The PDK used here is ASAP7 with modified .lib files: the timing, capacitance and power values were changed, while the .lef, .gds and wire RC files are unchanged. All results below are for the modified .lib, and differ from what the original PDK gives.

**src/rtl/level_sequencer.sv**
```systemverilog
// Game level sequencer: tracks level, score and lives through a five-state game FSM.
// Define LEVEL_SEQ_HEX_EN to add the hex_level 7-segment output and its decoder.
module level_sequencer #(
  parameter int unsigned HITS_PER_LEVEL = 5,
  parameter int unsigned LIVES          = 3
) (
  input  logic       Clock,
  input  logic       Reset,
  input  logic       start,
  input  logic       hit,
  input  logic       miss,
  input  logic       tick,
  output logic [2:0] level,
  output logic [7:0] score,
  output logic [1:0] lives,
  output logic       playing,
  output logic       level_up,
  output logic       game_over,
`ifdef LEVEL_SEQ_HEX_EN
  output logic       win,
  output logic [6:0] hex_level
`else
  output logic       win
`endif
);

  localparam logic [1:0] LivesInit  = 2'(LIVES);
  localparam logic [3:0] HitsTarget = 4'(HITS_PER_LEVEL);
  localparam logic [2:0] MaxLevel   = 3'd5;

  typedef enum logic [2:0] {
    StIdle     = 3'd0,
    StPlay     = 3'd1,
    StLevelUp  = 3'd2,
    StGameOver = 3'd3,
    StWin      = 3'd4
  } state_e;

  state_e     state_q, state_d;
  logic [2:0] level_q, level_d;
  logic [7:0] score_q, score_d;
  logic [1:0] lives_q, lives_d;
  logic [3:0] hit_cnt_q, hit_cnt_d;
  logic       level_up_q, level_up_d;
  logic       playing_q, game_over_q, win_q;

  always_comb begin
    state_d    = state_q;
    level_d    = level_q;
    score_d    = score_q;
    lives_d    = lives_q;
    hit_cnt_d  = hit_cnt_q;
    level_up_d = 1'b0;
    case (state_q)
      StIdle, StGameOver, StWin: begin
        if (start) begin
          state_d   = StPlay;
          level_d   = 3'd1;
          score_d   = 8'd0;
          lives_d   = LivesInit;
          hit_cnt_d = 4'd0;
        end
      end
      StPlay: begin
        // A miss wins over a simultaneous hit; the hit is dropped entirely.
        if (miss) begin
          if (lives_q <= 2'd1) begin
            lives_d = 2'd0;
            state_d = StGameOver;
          end else begin
            lives_d = lives_q - 2'd1;
          end
        end else if (hit) begin
          if (score_q != 8'hff) score_d = score_q + 8'd1;
          hit_cnt_d = hit_cnt_q + 4'd1;
          if (hit_cnt_q + 4'd1 == HitsTarget) begin
            state_d = (level_q == MaxLevel) ? StWin : StLevelUp;
          end
        end
      end
      StLevelUp: begin
        if (tick) begin
          if (level_q < MaxLevel) level_d = level_q + 3'd1;
          hit_cnt_d  = 4'd0;
          level_up_d = 1'b1;
          state_d    = StPlay;
        end
      end
      default: state_d = StIdle;
    endcase
  end

  always_ff @(posedge Clock or posedge Reset) begin
    if (Reset) begin
      state_q     <= StIdle;
      level_q     <= 3'd1;
      score_q     <= 8'd0;
      lives_q     <= LivesInit;
      hit_cnt_q   <= 4'd0;
      level_up_q  <= 1'b0;
      playing_q   <= 1'b0;
      game_over_q <= 1'b0;
      win_q       <= 1'b0;
    end else begin
      state_q     <= state_d;
      level_q     <= level_d;
      score_q     <= score_d;
      lives_q     <= lives_d;
      hit_cnt_q   <= hit_cnt_d;
      level_up_q  <= level_up_d;
      playing_q   <= (state_d == StPlay) || (state_d == StLevelUp);
      game_over_q <= (state_d == StGameOver);
      win_q       <= (state_d == StWin);
    end
  end

  assign level     = level_q;
  assign score     = score_q;
  assign lives     = lives_q;
  assign level_up  = level_up_q;
  assign playing   = playing_q;
  assign game_over = game_over_q;
  assign win       = win_q;

`ifdef LEVEL_SEQ_HEX_EN
  // Segment order is {a,b,c,d,e,f,g}, active low.
  always_comb begin
    hex_level = 7'b1111111;
    case (level_q)
      3'd1:    hex_level = 7'b1001111;
      3'd2:    hex_level = 7'b0010010;
      3'd3:    hex_level = 7'b0000110;
      3'd4:    hex_level = 7'b1001100;
      3'd5:    hex_level = 7'b0100100;
      default: hex_level = 7'b1111111;
    endcase
  end
`endif

endmodule

```
**config.mk**
```make
export PLATFORM = asap7
export DESIGN_NAME = level_sequencer
export DESIGN_NICKNAME = d
export VERILOG_FILES = /design/src/rtl/level_sequencer.sv
export SDC_FILE = /design/constraint.sdc
export NUM_CORES = 1
export LEC_CHECK = 0
export BUFFER_PORTS_ARGS = -buffer_cell BUFx4_ASAP7_75t_R
export CAP_MARGIN = 10
export CORE_ASPECT_RATIO = 1.1
export CORE_MARGIN = 0.5
export CORE_UTILIZATION = 51
export CORNER = TC
export CTS_CLUSTER_DIAMETER = 10
export DETAILED_ROUTE_END_ITERATION = 7
export PLACE_DENSITY = 0.77
export SYNTH_ARGS = -nofsm -noshare
export SYNTH_HDL_FRONTEND = slang
export SYNTH_SLANG_ARGS = --single-unit
export TC_NLDM_LIB_FILES = /design/modified/asap7sc7p5t_AO_RVT_TT_nldm_211120.lib /design/modified/asap7sc7p5t_INVBUF_RVT_TT_nldm_220122.lib /design/modified/asap7sc7p5t_OA_RVT_TT_nldm_211120.lib /design/modified/asap7sc7p5t_SIMPLE_RVT_TT_nldm_211120.lib /design/modified/asap7sc7p5t_SEQ_RVT_TT_nldm_220123.lib
```
**constraint.sdc**
```tcl
# times in ps, capacitances in fF
create_clock -name Clock -period 318 [get_ports Clock]
set_input_delay 47.7 -clock Clock [delete_from_list [all_inputs] [get_ports Clock]]
set_output_delay 47.7 -clock Clock [all_outputs]
set_load 2 [all_outputs]
```
**asap7_excerpts/config.mk**
```make
# From asap7/config.mk (excerpt)
# A value set with ?= is a default, which the design's own settings replace.
export DONT_USE_CELLS          = *x1p*_ASAP7* *xp*_ASAP7*
export DONT_USE_CELLS          += SDF* ICG*
export MIN_ROUTING_LAYER       ?= M2
export MIN_CLK_ROUTING_LAYER   ?= M4
export MAX_ROUTING_LAYER       ?= M7
```
**asap7_excerpts/tech.lef**
```lef
# From asap7/lef/asap7_tech_1x_201209.lef (excerpt)
LAYER M1
  TYPE ROUTING ;
  DIRECTION VERTICAL ;
  PITCH 0.036 ;
  WIDTH 0.018 ;
END M1
LAYER M2
  TYPE ROUTING ;
  DIRECTION HORIZONTAL ;
  WIDTH 0.018 ;
  PITCH 0.045 0.036 ;
END M2
LAYER M3
  TYPE ROUTING ;
  DIRECTION VERTICAL ;
  PITCH 0.036 ;
  WIDTH 0.018 ;
END M3
LAYER M4
  TYPE ROUTING ;
  DIRECTION HORIZONTAL ;
  PITCH 0.048 ;
  WIDTH 0.024 ;
END M4
LAYER M5
  TYPE ROUTING ;
  DIRECTION VERTICAL ;
  PITCH 0.048 ;
  WIDTH 0.024 ;
END M5
LAYER M6
  TYPE ROUTING ;
  DIRECTION HORIZONTAL ;
  PITCH 0.064 ;
  WIDTH 0.032 ;
END M6
LAYER M7
  TYPE ROUTING ;
  DIRECTION VERTICAL ;
  PITCH 0.064 ;
  WIDTH 0.032 ;
  TYPE ROUTING ;
  DIRECTION VERTICAL ;
END M7
# From asap7/lef/asap7sc7p5t_28_R_1x_220121a.lef (excerpt)
SITE asap7sc7p5t
  CLASS CORE ;
  SIZE 0.054 BY 0.270 ;
END asap7sc7p5t
```
**asap7_excerpts/setRC.tcl**
```tcl
# From asap7/setRC.tcl (excerpt)
# kohm/um and fF/um, for estimates until the routed wires are extracted.
set_layer_rc -layer M2 -resistance 4.62311E-02 -capacitance 1.84542E-01
set_layer_rc -layer M3 -resistance 3.63251E-02 -capacitance 1.53955E-01
set_layer_rc -layer M4 -resistance 2.03083E-02 -capacitance 1.89434E-01
set_layer_rc -layer M5 -resistance 1.93005E-02 -capacitance 1.71593E-01
set_layer_rc -layer M6 -resistance 1.18619E-02 -capacitance 1.76146E-01
set_layer_rc -layer M7 -resistance 1.25311E-02 -capacitance 1.47030E-01
set_wire_rc -signal -resistance 3.23151E-02 -capacitance 1.73323E-01
set_wire_rc -clock -resistance 5.13971E-02 -capacitance 1.44549E-01
```
**asap7_excerpts/modified/cells.lib**
```liberty
/* Modified .lib (not the original ASAP7 values) */
/* An excerpt, not the whole library; the values are the modified ones that the flow read. Cells:
   for some kinds of gate, the type with the most total area after synthesis of run 1. Some cells of
   the worst setup path after layout of run 1 are included. Delay tables are given for some arcs of
   that path, cut to the rows and columns near its slews and loads. Where several tables fit an
   arc's edges, the slowest sets its delay; tables that set no delay on this path are left out.
   Further tables are examples, with their first few index points only. All files have the units and
   conditions of the first. Other cells, attributes and tables are omitted. */
/* /design/modified/asap7sc7p5t_AO_RVT_TT_nldm_211120.lib (modified) */
library (asap7sc7p5t_AO_RVT_TT_nldm_211120) {
  delay_model : table_lookup;
  capacitive_load_unit (1,ff);
  leakage_power_unit : "1pW";
  time_unit : "1ps";
  voltage_unit : "1V";
  nom_voltage : 0.7;
  lu_table_template (delay_template_7x7_x1) {
    variable_1 : input_net_transition;
    variable_2 : total_output_net_capacitance;
  }
  power_lut_template (power_template_7x7_x1) {
    variable_1 : input_transition_time;
    variable_2 : total_output_net_capacitance;
  }
  cell (AO21x1_ASAP7_75t_R) {
    area : 0.08748;
    leakage_power () {
      value : 104.346;
    }
    pin (Y) {
      direction : output;
      function : "(A1 * A2) + (B)";
      internal_power () {
        related_pin : "B";
        when : "(!A1 * !A2)";
        rise_power (power_template_7x7_x1) {
          index_1 ("5, 10, 20");
          index_2 ("0.72, 1.44");
          values ( \
            "0.0768147, 0.0798958", \
            "0.0736531, 0.0765601", \
            "0.0705554, 0.0730054" \
          );
        }
      }
    }
    pin (A1) {
      direction : input;
      capacitance : 0.478181;
    }
    pin (A2) {
      direction : input;
      capacitance : 0.490217;
    }
    pin (B) {
      direction : input;
      capacitance : 0.490834;
    }
  }
  cell (AO32x2_ASAP7_75t_R) {
    area : 0.13122;
    pin (Y) {
      direction : output;
      function : "(A1 * A2 * A3) + (B1 * B2)";
      timing () {
        related_pin : "B1";
        timing_sense : positive_unate;
        timing_type : combinational;
        when : "(A1 * A2 * !A3 * B2)";
        cell_rise (delay_template_7x7_x1) {
          index_1 ("20, 40");
          index_2 ("5.76, 11.52, 23.04");
          values ( \
            "50.8435, 65.1146, 91.7047", \
            "57.8833, 72.1619, 98.7689" \
          );
        }
      }
    }
    pin (A1) {
      direction : input;
      capacitance : 0.437223;
    }
    pin (A2) {
      direction : input;
      capacitance : 0.358324;
    }
    pin (A3) {
      direction : input;
      capacitance : 0.399036;
    }
    pin (B1) {
      direction : input;
      capacitance : 0.382239;
    }
    pin (B2) {
      direction : input;
      capacitance : 0.345156;
    }
  }
}
/* /design/modified/asap7sc7p5t_INVBUF_RVT_TT_nldm_220122.lib (modified) */
library (asap7sc7p5t_INVBUF_RVT_TT_nldm_211120) {
  lu_table_template (delay_template_7x7_x1) {
    variable_1 : input_net_transition;
    variable_2 : total_output_net_capacitance;
  }
  power_lut_template (power_template_7x7_x1) {
    variable_1 : input_transition_time;
    variable_2 : total_output_net_capacitance;
  }
  cell (BUFx6f_ASAP7_75t_R) {
    area : 0.1458;
    leakage_power () {
      value : 396.994;
    }
    pin (Y) {
      direction : output;
      function : "A";
      timing () {
        related_pin : "A";
        timing_sense : positive_unate;
        timing_type : combinational;
        cell_rise (delay_template_7x7_x1) {
          index_1 ("5, 10, 20");
          index_2 ("2.88, 5.76");
          values ( \
            "23.796, 27.7188", \
            "26.6002, 30.515", \
            "31.9553, 35.8542" \
          );
        }
      }
    }
    pin (A) {
      direction : input;
      capacitance : 1.1307;
    }
  }
  cell (INVx1_ASAP7_75t_R) {
    area : 0.04374;
    leakage_power () {
      value : 65.9949;
    }
    pin (Y) {
      direction : output;
      function : "!A";
      internal_power () {
        related_pin : "A";
        rise_power (power_template_7x7_x1) {
          index_1 ("5, 10, 20");
          index_2 ("0.72, 1.44, 2.88");
          values ( \
            "0.159265, 0.163432, 0.166247", \
            "0.15227, 0.156202, 0.157406", \
            "0.149818, 0.152303, 0.157243" \
          );
        }
      }
    }
    pin (A) {
      direction : input;
      capacitance : 0.731515;
    }
  }
  cell (INVx5_ASAP7_75t_R) {
    area : 0.10206;
    pin (Y) {
      direction : output;
      function : "!A";
      timing () {
        related_pin : "A";
        timing_sense : negative_unate;
        timing_type : combinational;
        cell_rise (delay_template_7x7_x1) {
          index_1 ("80, 160");
          index_2 ("2.88, 5.76, 11.52");
          values ( \
            "21.4204, 28.7415, 39.7124", \
            "28.8874, 38.8851, 54.1053" \
          );
        }
      }
    }
    pin (A) {
      direction : input;
      capacitance : 3.43084;
    }
  }
}
/* /design/modified/asap7sc7p5t_OA_RVT_TT_nldm_211120.lib (modified) */
library (asap7sc7p5t_OA_RVT_TT_nldm_211120) {
  lu_table_template (delay_template_7x7_x1) {
    variable_1 : input_net_transition;
    variable_2 : total_output_net_capacitance;
  }
  cell (OAI21x1_ASAP7_75t_R) {
    area : 0.11664;
    leakage_power () {
      value : 186.313;
    }
    pin (Y) {
      direction : output;
      function : "(!A1 * !A2) + (!B)";
      timing () {
        related_pin : "A1";
        timing_sense : negative_unate;
        timing_type : combinational;
        cell_rise (delay_template_7x7_x1) {
          index_1 ("5, 10");
          index_2 ("0.72, 1.44");
          values ( \
            "13.741, 17.5313", \
            "15.7586, 19.5869" \
          );
        }
      }
    }
    pin (A1) {
      direction : input;
      capacitance : 0.978912;
    }
    pin (A2) {
      direction : input;
      capacitance : 0.838197;
    }
    pin (B) {
      direction : input;
      capacitance : 1.10061;
    }
  }
}
/* /design/modified/asap7sc7p5t_SIMPLE_RVT_TT_nldm_211120.lib (modified) */
library (asap7sc7p5t_SIMPLE_RVT_TT_nldm_211120) {
  lu_table_template (delay_template_7x7_x1) {
    variable_1 : input_net_transition;
    variable_2 : total_output_net_capacitance;
  }
  cell (AND3x1_ASAP7_75t_R) {
    area : 0.08748;
    leakage_power () {
      value : 106.806;
    }
    pin (Y) {
      direction : output;
      function : "(A * B * C)";
      timing () {
        related_pin : "B";
        timing_sense : positive_unate;
        timing_type : combinational;
        cell_rise (delay_template_7x7_x1) {
          index_1 ("5, 10, 20, 40");
          index_2 ("0.72, 1.44, 2.88");
          values ( \
            "36.7317, 42.7298, 53.0774", \
            "38.5602, 44.5427, 54.8669", \
            "42.179, 48.1274, 58.437", \
            "48.4093, 54.5614, 65.0282" \
          );
        }
      }
    }
    pin (A) {
      direction : input;
      capacitance : 0.460009;
    }
    pin (B) {
      direction : input;
      capacitance : 0.431352;
    }
    pin (C) {
      direction : input;
      capacitance : 0.430786;
    }
  }
  cell (AND5x2_ASAP7_75t_R) {
    area : 0.2916;
    pin (Y) {
      direction : output;
      function : "(A * B * C * D * E)";
      timing () {
        related_pin : "B";
        timing_sense : positive_unate;
        timing_type : combinational;
        cell_rise (delay_template_7x7_x1) {
          index_1 ("20, 40, 80");
          index_2 ("5.76, 11.52");
          values ( \
            "77.607, 98.6078", \
            "84.8981, 105.988", \
            "96.4066, 117.782" \
          );
        }
      }
    }
    pin (A) {
      direction : input;
      capacitance : 0.777984;
    }
    pin (B) {
      direction : input;
      capacitance : 0.740197;
    }
    pin (C) {
      direction : input;
      capacitance : 0.762698;
    }
    pin (D) {
      direction : input;
      capacitance : 0.739142;
    }
    pin (E) {
      direction : input;
      capacitance : 0.729249;
    }
  }
  cell (NAND2x1_ASAP7_75t_R) {
    area : 0.08748;
    leakage_power () {
      value : 98.5343;
    }
    pin (Y) {
      direction : output;
      function : "(!A) + (!B)";
      timing () {
        related_pin : "A";
        timing_sense : negative_unate;
        timing_type : combinational;
        cell_rise (delay_template_7x7_x1) {
          index_1 ("5, 10, 20");
          index_2 ("0.72, 1.44");
          values ( \
            "10.7922, 13.875", \
            "12.5762, 15.7602", \
            "16.3807, 19.5047" \
          );
        }
      }
    }
    pin (A) {
      direction : input;
      capacitance : 1.13871;
    }
    pin (B) {
      direction : input;
      capacitance : 1.13888;
    }
  }
  cell (NOR2x1_ASAP7_75t_R) {
    area : 0.08748;
    leakage_power () {
      value : 80.4215;
    }
    pin (Y) {
      direction : output;
      function : "(!A * !B)";
      timing () {
        related_pin : "A";
        timing_sense : negative_unate;
        timing_type : combinational;
        cell_rise (delay_template_7x7_x1) {
          index_1 ("5, 10, 20");
          index_2 ("0.72, 1.44, 2.88");
          values ( \
            "9.02126, 11.7484, 17.1208", \
            "10.4828, 13.2314, 18.6318", \
            "12.8032, 15.8618, 21.2911" \
          );
        }
      }
    }
    pin (A) {
      direction : input;
      capacitance : 0.831129;
    }
    pin (B) {
      direction : input;
      capacitance : 0.844259;
    }
  }
  cell (OR3x1_ASAP7_75t_R) {
    area : 0.08748;
    leakage_power () {
      value : 94.835;
    }
    pin (Y) {
      direction : output;
      function : "(A) + (B) + (C)";
      timing () {
        related_pin : "B";
        timing_sense : positive_unate;
        timing_type : combinational;
        cell_rise (delay_template_7x7_x1) {
          index_1 ("20, 40, 80");
          index_2 ("0.72, 1.44");
          values ( \
            "22.1297, 25.8067", \
            "27.0699, 30.7836", \
            "33.6733, 37.4181" \
          );
        }
      }
    }
    pin (A) {
      direction : input;
      capacitance : 0.644745;
    }
    pin (B) {
      direction : input;
      capacitance : 0.602838;
    }
    pin (C) {
      direction : input;
      capacitance : 0.603149;
    }
  }
  cell (TIEHIx1_ASAP7_75t_R) {
    area : 0.04374;
    leakage_power () {
      value : 1.50815;
    }
    pin (H) {
      direction : output;
      function : "1";
    }
  }
  cell (XOR2x2_ASAP7_75t_R) {
    area : 0.16038;
    leakage_power () {
      value : 244.081;
    }
    pin (Y) {
      direction : output;
      function : "(A * !B) + (!A * B)";
      timing () {
        related_pin : "A";
        timing_sense : positive_unate;
        timing_type : combinational;
        when : "!B";
        cell_rise (delay_template_7x7_x1) {
          index_1 ("5, 10");
          index_2 ("1.44, 2.88, 5.76");
          values ( \
            "21.0536, 24.6241, 30.7435", \
            "22.1561, 25.7242, 31.8435" \
          );
        }
      }
    }
    pin (A) {
      direction : input;
      capacitance : 0.828753;
    }
    pin (B) {
      direction : input;
      capacitance : 0.874828;
    }
  }
}
/* /design/modified/asap7sc7p5t_SEQ_RVT_TT_nldm_220123.lib (modified) */
library (asap7sc7p5t_SEQ_RVT_TT_nldm_220123) {
  lu_table_template (delay_template_7x7) {
    variable_1 : input_net_transition;
    variable_2 : total_output_net_capacitance;
  }
  power_lut_template (passive_power_template_7x1) {
    variable_1 : input_transition_time;
  }
  cell (DFFASRHQNx1_ASAP7_75t_R) {
    area : 0.37908;
    leakage_power () {
      value : 415.519;
    }
    pin (QN) {
      direction : output;
      function : "IQN";
      timing () {
        related_pin : "CLK";
        timing_sense : non_unate;
        timing_type : rising_edge;
        cell_fall (delay_template_7x7) {
          index_1 ("40, 80");
          index_2 ("5.76, 11.52");
          values ( \
            "99.6362, 123.22", \
            "108.601, 132.189" \
          );
        }
      }
    }
    pin (CLK) {
      direction : input;
      capacitance : 0.546221;
      internal_power () {
        when : "(!D * !RESETN * !SETN * !QN)";
        rise_power (passive_power_template_7x1) {
          index_1 ("5, 10");
          values ( \
            "0.325757, 0.322212" \
          );
        }
      }
    }
    pin (D) {
      direction : input;
      capacitance : 0.662781;
    }
    pin (RESETN) {
      direction : input;
      capacitance : 0.872952;
    }
    pin (SETN) {
      direction : input;
      capacitance : 1.27375;
    }
    ff (IQN,IQNN) {
      clear : "!SETN";
      clocked_on : "CLK";
      next_state : "!D";
      preset : "!RESETN";
    }
  }
}
```
Results with the modified .lib:
## Yosys cells after proc, flatten, opt, wreduce, memory -nomap -nowiden

Cells that the tools add are included.

| word-level totals | value |
|---|---|
| bits in registers | 24 |
| output and inout port bits | 17 |
| logic and storage cells | 71 |

| cells by class | value |
|---|---|
| add/subtract/negate cells | 4 |
| order comparisons | 2 |
| eq/ne operators | 18 |
| mux-type cells | 28 |
| reductions and logical operators | 10 |

Operator list:

| operator | count |
|---|---|
| $mux W8 | 4 |
| $mux W3 | 10 |
| $mux W4 | 4 |
| $pmux W8 S2 | 1 |
| $ne A2 B2 Y1 const B | 7 |
| $eq A3 B2 Y1 const B | 4 |
| $pmux W4 S3 | 1 |
| $reduce_and A5 Y1 | 2 |
| $eq A3 B3 Y1 const B | 3 |
| $pmux W3 S3 | 1 |
| $add A8 B1 Y8 const B | 1 |
| $ne A8 B8 Y1 const B | 1 |
| $eq A3 B1 Y1 const B | 2 |
| $mux W2 | 3 |
| $pmux W3 S2 | 1 |
| $add A4 B1 Y4 const B | 1 |
| $eq A4 B3 Y1 const B | 1 |
| $pmux W2 S2 | 1 |
| $reduce_and A4 Y1 | 1 |
| $reduce_bool A2 Y1 | 2 |
| $add A3 B1 Y3 const B | 1 |
| $logic_not A3 Y1 | 1 |
| $lt A3 B3 Y1 const B | 1 |
| $reduce_and A3 Y1 | 1 |
| other kinds (6) | 7 |

## Logic depth before layout (Yosys ltp)

Gate-level depths: netlist of run 1.

| depth | value |
|---|---|
| depth in word-level cells | 8 |
| depth in mapped cells | 8 |
| depth with buffers taken out | 5 |

## Worst setup path before layout of run 1

OpenSTA, ideal clock, no wires.

| timing | value |
|---|---|
| kind | reg-to-reg |
| from | register state_q[1] |
| to | register score_q[3], in the netlist score[3] |
| library setup time | 21.8 ps |
| arrival | 343.7 ps |
| required time | 296.2 ps |
| setup slack | -47.4 ps |
| stages on the path, launching flop included | 8 |
| buffers on the path | 2 |
| cell sequence | DFFASRHQNx1 > INVx8 > OR5x1 > AO32x1 > BUFx6f > OAI21x1 > OA211x2 > BUFx3 |

| on the way | value |
|---|---|
| cells in the longest elaborated chain, start to end | 4 |

Ends and longest elaborated chain:

| element | RTL line | RTL |
|---|---|---|
| start: declaration | 39 | `state_e state_q, state_d;` |
| start signal: assignment | 95 | `state_q <= StIdle;` |
| start signal: assignment | 105 | `state_q <= state_d;` |
| $eq A3 B2 Y1, or another cell as far along | 54 | `case (state_q)` |
| $reduce_or A3 Y1 | 54 |  |
| $ne A2 B2 Y1 (no line) or $reduce_bool A2 Y1 (tied branches) | n/a |  |
| $reduce_and A5 Y1 (no line) | n/a |  |
| end signal: assignment | 107 | `score_q <= score_d;` |
| end: declaration | 41 | `logic [7:0] score_q, score_d;` |

Several ways; a longest one is shown, not always the timed one.
A chain may end at the register's enable or synchronous reset.

## Final worst setup path of run 1

| timing | value |
|---|---|
| from | register state_q[0] |
| to | register score_q[4], in the netlist score[4] |

The elaborated chain is that of the path after synthesis.

## Use of the excerpt's cells after synthesis of run 1

Cells by type:

| library cell | count | total area (sq um) |
|---|---|---|
| DFFASRHQNx1 | 23 | 8.719 |
| AO21x1 | 13 | 1.137 |
| INVx1 | 26 | 1.137 |
| OAI21x1 | 9 | 1.050 |
| AND3x1 | 10 | 0.875 |
| NAND2x1 | 10 | 0.875 |
| BUFx6f | 5 | 0.729 |
| OR3x1 | 6 | 0.525 |
| AND5x2 | 1 | 0.292 |
| INVx5 | 2 | 0.204 |
| NOR2x1 | 2 | 0.175 |
| XOR2x2 | 1 | 0.160 |
| TIEHIx1 | 1 | 0.044 |
| other types (19) | 43 | 4.768 |
| total | 152 | 20.689 |

## Cell delays on the worst setup path of the routed design of run 1

Extracted parasitics: loads include the wires, and delays are computed at the effective capacitance, not at the whole load.

| start of the path | value |
|---|---|
| kind | reg-to-reg |
| launch clock arrival | 82.7 ps |

Arc by arc:

| library cell | timing arc | edges | input wire delay (ps) | slew at the input (ps) | load capacitance (fF) | cell delay (ps) |
|---|---|---|---|---|---|---|
| DFFASRHQNx1 | CLK -> QN | rise -> fall | 0.0 | 68.9 | 8.02 | 114.5 |
| INVx5 | A -> Y | fall -> rise | 1.6 | 81.6 | 3.25 | 22.4 |
| AND5x2 | B -> Y | rise -> rise | 0.3 | 26.4 | 1.25 | 63.5 |
| AO32x2 | B1 -> Y | rise -> rise | 0.1 | 27.1 | 6.53 | 55.0 |
| OR3x1 | B -> Y | rise -> rise | 0.5 | 43.3 | 1.42 | 31.2 |
| AND3x1 | B -> Y | rise -> rise | 0.1 | 19.6 | 0.83 | 42.9 |

| at the end point | value |
|---|---|
| arrival | 414.9 ps |
| required time | 380.9 ps |
| setup slack | -34.0 ps |

Results with the modified .lib:
==> results of run 1 <==
[power breakdown]
group / internal [mW] / switching (mW) / leakage [nW] / total (mW)
combinational: 0.183 / 0.143 / 24.6 / 0.326
sequential: 0.130 / 0.0279 / 5.29 / 0.158
clock: 0.0147 / 0.0282 / 0.314 / 0.0429
[sequential cells by signal (all words and copies together), names as in the netlist]
signal,cells
level,3
playing,1
level_up,1
state_q,3
lives,2
hit_cnt_q,4
game_over,1
score,8
[area by class of cell]
type	instances	area (um^2)	area share [%]
inverters	29	1.516	5.005
repair buffers	69	7.071	23.34
clock buffers	4	0.3208	1.059
multi-input cells	91	10.26	33.88
flip-flops and latches	23	8.719	28.78
well taps	48	1.400	4.620
tie cells	23	1.006	3.321
[per-stage QoR]
stage	total power, mW	cells	TNS (ps)
6_report	0.5274	287	-347.0
5_1_grt	0.5441	287	-491.1
4_1_cts	0.5106	283	-303.7
3_5_place_dp	0.4397	273	-377.3
3_3_place_gp	0.4330	273	-252.1
2_1_floorplan	0.3600	174	-249.8
[critical path, stage by stage (launching register included)]
cell and delay, ps:
DFFASRHQNx1 115, INVx5 22, AND5x2 63, AO32x2 55, OR3x1 31, AND3x1 43
[path summary, 6_finish.rpt]
path / endpoint / slack [ps] / depth (start not counted)
max: score[4] / -34 / 5
min: state_q[1] / 4 / 2
max reg2reg: score[4] / -34 / 5
min reg2reg: lives[1] / 72 / 1
max in group asynchronous: hit_cnt_q[3] / 193 / 3
min in group Clock: level_up / 15 / 2
[cell usage after synthesis]
library cell	count	area (um^2)
INVx5	2	0.2041
OAI22x1	1	0.1458
OA21x2	7	0.7144
NOR2x1	2	0.1750
INVx8	1	0.1458
BUFx3	1	0.08748
AO22x1	2	0.2624
NAND2x1	10	0.8748
AO221x1	1	0.1458
NOR3x1	1	0.1604
DFFASRHQNx1	23	8.719
OA211x2	2	0.2333
BUFx6f	5	0.7290
AO33x2	1	0.1458
AND5x2	1	0.2916
TIEHIx1	1	0.04374
OAI21x1	9	1.050
AND4x1	1	0.1021
AO21x1	13	1.137
AND3x1	10	0.8748
OR3x1	6	0.5249
BUFx2	2	0.1458
AO31x2	1	0.2333
AND2x2	8	0.6998
AOI21x1	3	0.3499
XOR2x2	1	0.1604
INVx1	26	1.137
AND5x1	1	0.1166
OR4x1	4	0.4082
OR2x2	1	0.08748
AO32x1	3	0.3499
OR5x1	2	0.2333
[cell families after synthesis]
logic type	Yosys count	synth area share (%)
and+or+nand+nor	47	21.99
DFF	23	42.14
AOI/OAI and AO/OA	43	23.04
xor gates and xnor gates	1	0.7752
other	1	0.2114
buffers and inverters	37	11.84
[per-layer routing]
metal  vias up  routed length (um)
M3          82                 245
M7           -                   0
M5           0                   6
M1         667                   -
M2         962                 154
M6           0                   0
M4          13                  27
[timing repair]
action | 4_1_cts | 5_1_grt
setup endpoints to repair | 23 | 28
pin swaps | 9 | 9
setup buffers | 6 | 4
endpoints found under the hold margin | 0 | 0
resized for setup | 17 | 15
==> flow_summary.yaml, run 1 <==
power:
  peakVddDrop_v: 0.004534
  p_leak_nw: 30.20
  cellPowerDensity_nw_per_um2: 17410
final_layout:
  syn2layout_area_growth_pct: 46.44
  fin_util_pct: 78.00
  antenna_cells: 0
  drive_gt1_share_pct: 45.19
  fillCellCount: 201
  fin_nets: 246
  final_common_cell: "BUFx3"
  mostFrequentLayoutCells: "BUFx3 (38), INVx1 (24), DFFASRHQNx1 (23), TIEHIx1 (23), BUFx4 (16)"
  design_area_um2: 30.30
drt:
  routed_wirelength_um: 434
  drt_first_pass_iters: 2
  drc: 0
  vias: 1724
  drtAntennaViolNets: 0
  drt_iter0_drc: 31
  post_drt_wl_per_cell_um: 1.512
  vias_per_cell: 6.007
global_routing:
  busiest_layer: "M3"
  use_m2_pct: 21.66
  use_m3_pct: 23.82
  grt.total_usage_pct: 10.35
  grt_pass1_vias: 1640
  grt_max_degree: 13
  grtUsagem4_pct: 2.027
  grt_pass1_wl_um: 708
  grt-ovfl-total: 0
floorplanning:
  dieWidth_um: 7.072
  rows: 24
  coreArea_um2: 38.84
  ios: 23
  initial_utilization_pct: 53.27
  die_area_um2: 54.31
  dieHeight_um: 7.679
yosys:
  netlist_area_um2: 20.69
  synth-seq-area-share_pct: 42.14
  avgSynthCellArea_um2: 0.1361
  synth_seq_cells: 23
  synth_cell_types: 32
  syn_inst: 152
  synth-warning-count: 1
worst_setup_path:
  cp-start-kind: "flop"
  worst_ep_arrival_time_ps: 415
  cp-startpoint: "state_q[0]"
  end_kind: "flop"
  required_ps: 381
  path_class: "reg2reg"
  r2r_start: "state_q[0]"
  crit_fanout: 8
clock_tree:
  cts_sinks: 23
  cts_tree: "done"
  ctsHtreeMaxLevel: 1
  cts_buffer_depth: 2
  postCtsHoldBufs: 0
  clk_latency_ps: 83
  cts-root-buf: "BUFx2"
  clk_pin_slew_ps: 70
  cts_buffers: 3
place:
  placed_area_um2: 27.80
  numPortBuffers: 22
  dp_worst_setup_slack_ps: -37.76
  dpl.hpwl_um: 336.1
  place_congestion: 0.5328
run_status:
  status: "finished, violations left"
  violations: "setup timing"
timing:
  rsz0062_at_grt: "yes"
  setup_violations: 21
  hold_viol_final: 0
  worstMarginPinSlew_ps: 136.2
  fmax_ghz: 2.841
  holdWs_ps: 3.878
  setup_slack_ps: -33.99
  min_period_over_period_pct: 110.7
  drv_slew: 0
  fin_skew_ps: 7.793
  maxSlewHeadroom_pct: 57.44
  layout_min_cycle_time_ps: 352.0
min_path:
  hold_class: "in2async"
flow_run:
  drv_cap: 0
Power figures use the tool's default switching activity.
==> inputs of run 2 (changes only) <==
--- a/config.mk
+++ b/config.mk
@@ -9,11 +9,12 @@
 export CAP_MARGIN = 10
 export CORE_ASPECT_RATIO = 1.1
 export CORE_MARGIN = 0.5
-export CORE_UTILIZATION = 51
+export CORE_UTILIZATION = 60
 export CORNER = TC
 export CTS_CLUSTER_DIAMETER = 10
 export DETAILED_ROUTE_END_ITERATION = 7
-export PLACE_DENSITY = 0.77
+export GPL_TIMING_DRIVEN = 0
+export PLACE_DENSITY = 0.84
 export SYNTH_ARGS = -nofsm -noshare
 export SYNTH_HDL_FRONTEND = slang
 export SYNTH_SLANG_ARGS = --single-unit
==> constraint.sdc (replaced) <==
# times in ps, capacitances in fF
create_clock -name Clock -period 439 [get_ports Clock]
set_input_delay 65.85 -clock Clock [delete_from_list [all_inputs] [get_ports Clock]]
set_output_delay 65.85 -clock Clock [all_outputs]
set_load 10 [all_outputs]
Results with the modified .lib:
==> run 2 against run 1 <==
Clock-buffer cell count is the same; non-clock buffer count shrank 39; the run now ends clean; critical path depth grew 2.
==> flow_summary.yaml, run 2 (same netlist as run 1, synthesis figures left out) <==
run_status:
  status: "completed"
timing:
  hold_viol_final: 0
  maxSlewHeadroom_pct: 15.94
  fmax_ghz: 2.502
  layout_min_cycle_time_ps: 399.8
  fin_skew_ps: 7.504
  drv_slew: 0
  worstMarginPinSlew_ps: 269.0
  min_period_over_period_pct: 91.06
  setup_violations: 0
  fin_tns_setup_ps: 0
  rsz0062_at_grt: "no"
  setup_slack_ps: 39.25
drt:
  drc: 0
  drtAntennaViolNets: 0
  drt_first_pass_iters: 2
  post_drt_wl_per_cell_um: 1.439
  vias_per_cell: 6.168
  drt_iter0_drc: 31
  routed_wirelength_um: 351
  vias: 1505
clock_tree:
  post_cts.repair.setup_buffers: 0
  cts-root-buf: "BUFx2"
  cts_sinks: 23
  cts_buffer_depth: 2
  clk_latency_ps: 84
  cts_tree: "done"
  cts_resized: 0
  clk_pin_slew_ps: 68
  postCtsHoldBufs: 0
  cts_buffers: 3
  ctsHtreeMaxLevel: 1
final_layout:
  mostFrequentLayoutCells: "INVx1 (26), BUFx4 (23), DFFASRHQNx1 (23), TIEHIx1 (23), AO21x1 (13)"
  drive_gt1_share_pct: 29.50
  largest_reg_flops: 8
  antenna_cells: 0
  fin_nets: 207
  syn2layout_area_growth_pct: 23.26
  fillCellCount: 156
  fin_cells: 244
  final_common_cell: "INVx1"
place:
  numPortBuffers: 22
  dp.cells: 240
  place_congestion: 0.5239
  dpl.hpwl_um: 275.3
  dp_worst_setup_slack_ps: 57.58
worst_setup_path:
  path_class: "reg2reg"
  r2r_setup_slack_ps: 39
  path_cells: "INVx8, OR5x1, AO32x1, BUFx6f, OAI21x1, OA211x2, BUFx3"
  end_kind: "flop"
  crit_fanout: 10
  rr_worst_depth: 7
  cp-start-kind: "flop"
  slowest_stage: "DFFASRHQNx1"
  crit_buf_inv: 3
  path_depth: 7
  cpPeakStageDelay_ps: 124
  cpLargestDelayFamily: "flip-flops"
  worst_ep_arrival_time_ps: 467
  required_ps: 506
min_path:
  hold_class: "in2reg"
  whs_path_depth: 3
floorplanning:
  ios: 23
  rows: 22
  coreArea_um2: 32.72
  dieHeight_um: 7.158
  dieWidth_um: 6.598
  die_area_um2: 47.23
  initial_utilization_pct: 63.23
global_routing:
  grt_max_degree: 24
  grt-ovfl-total: 0
  grt_pass1_wl_um: 582
  grt_pass1_vias: 1445
  grt.total_usage_pct: 9.845
flow_run:
  drv_cap: 0
power:
  p_total_mw: 0.3610
  peakVddDrop_v: 0.008143
  p_leak_nw: 22.17
  cellPowerDensity_nw_per_um2: 14160
[run 2: changes by cell type in the layout (fill, tap and decap cells not counted), moves of 3 or more]
cell    previous run  this run
BUFx3             38         1
BUFx6f            12         5
AND3x4             3         0
AND3x1             7        10
BUFx4f             4         0
BUFx4             16        23
[run 2: worst reg2reg max path: cells and delay by family (launching register included)]
kind            cells  stage delay [ps]
compound gates      3              102
flops               1              124
simple gates        1               66
buf+inv             3               91
[run 2: path summary, 6_finish.rpt]
kind,from,endpoint
max,state_q[1],score[3]
min,start,state_q[2]
max reg2reg,state_q[1],score[3]
min reg2reg,level[1],level[1]
max in group asynchronous,Reset,lives[1]
min in group asynchronous,Reset,score[1]
[run 2: power breakdown]
group	switching (mW)	internal, mW	total (mW)
clock network	0.0201	0.0106	0.0307
logic	0.123	0.0906	0.213
registers	0.0226	0.0944	0.117
total	0.165	0.196	0.361
[run 2: stage by stage]
| step | hold WS, ps | utilization [%] | area [um^2] |
|---|---|---|---|
| 2_1_floorplan | 66.45 | - | 21.65 |
| 3_3_place_gp | 70.29 | 76.96 | 25.18 |
| 3_5_place_dp | 72.06 | 76.96 | 25.18 |
| 4_1_cts | 24.90 | 77.94 | 25.50 |
| 5_1_grt | 23.52 | 77.94 | 25.50 |
| 6_report | 26.11 | 77.94 | 25.50 |
[run 2: metal layers]
layer  vias to the layer above  wire [um]  track usage, %
M7                           -          0               0
M2                         817        117           19.96
M1                         589          -               -
M6                           0          0               0
M4                          16         25           1.825
M5                           0         10           3.336
M3                          83        198           22.34
[run 2: layout make-up]
cell class              count  area, um^2  share of cell area (%)
flip-flops and latches     23       8.719                   34.19
inverters                  29       1.487                   5.832
repair buffers             22       2.245                   8.805
clock buffers               4      0.3208                   1.258
multi-input cells          91       9.477                   37.16
tie cells                  23       1.006                   3.945
well taps                  44       1.283                   5.031
plain buffers               8      0.9623                   3.774
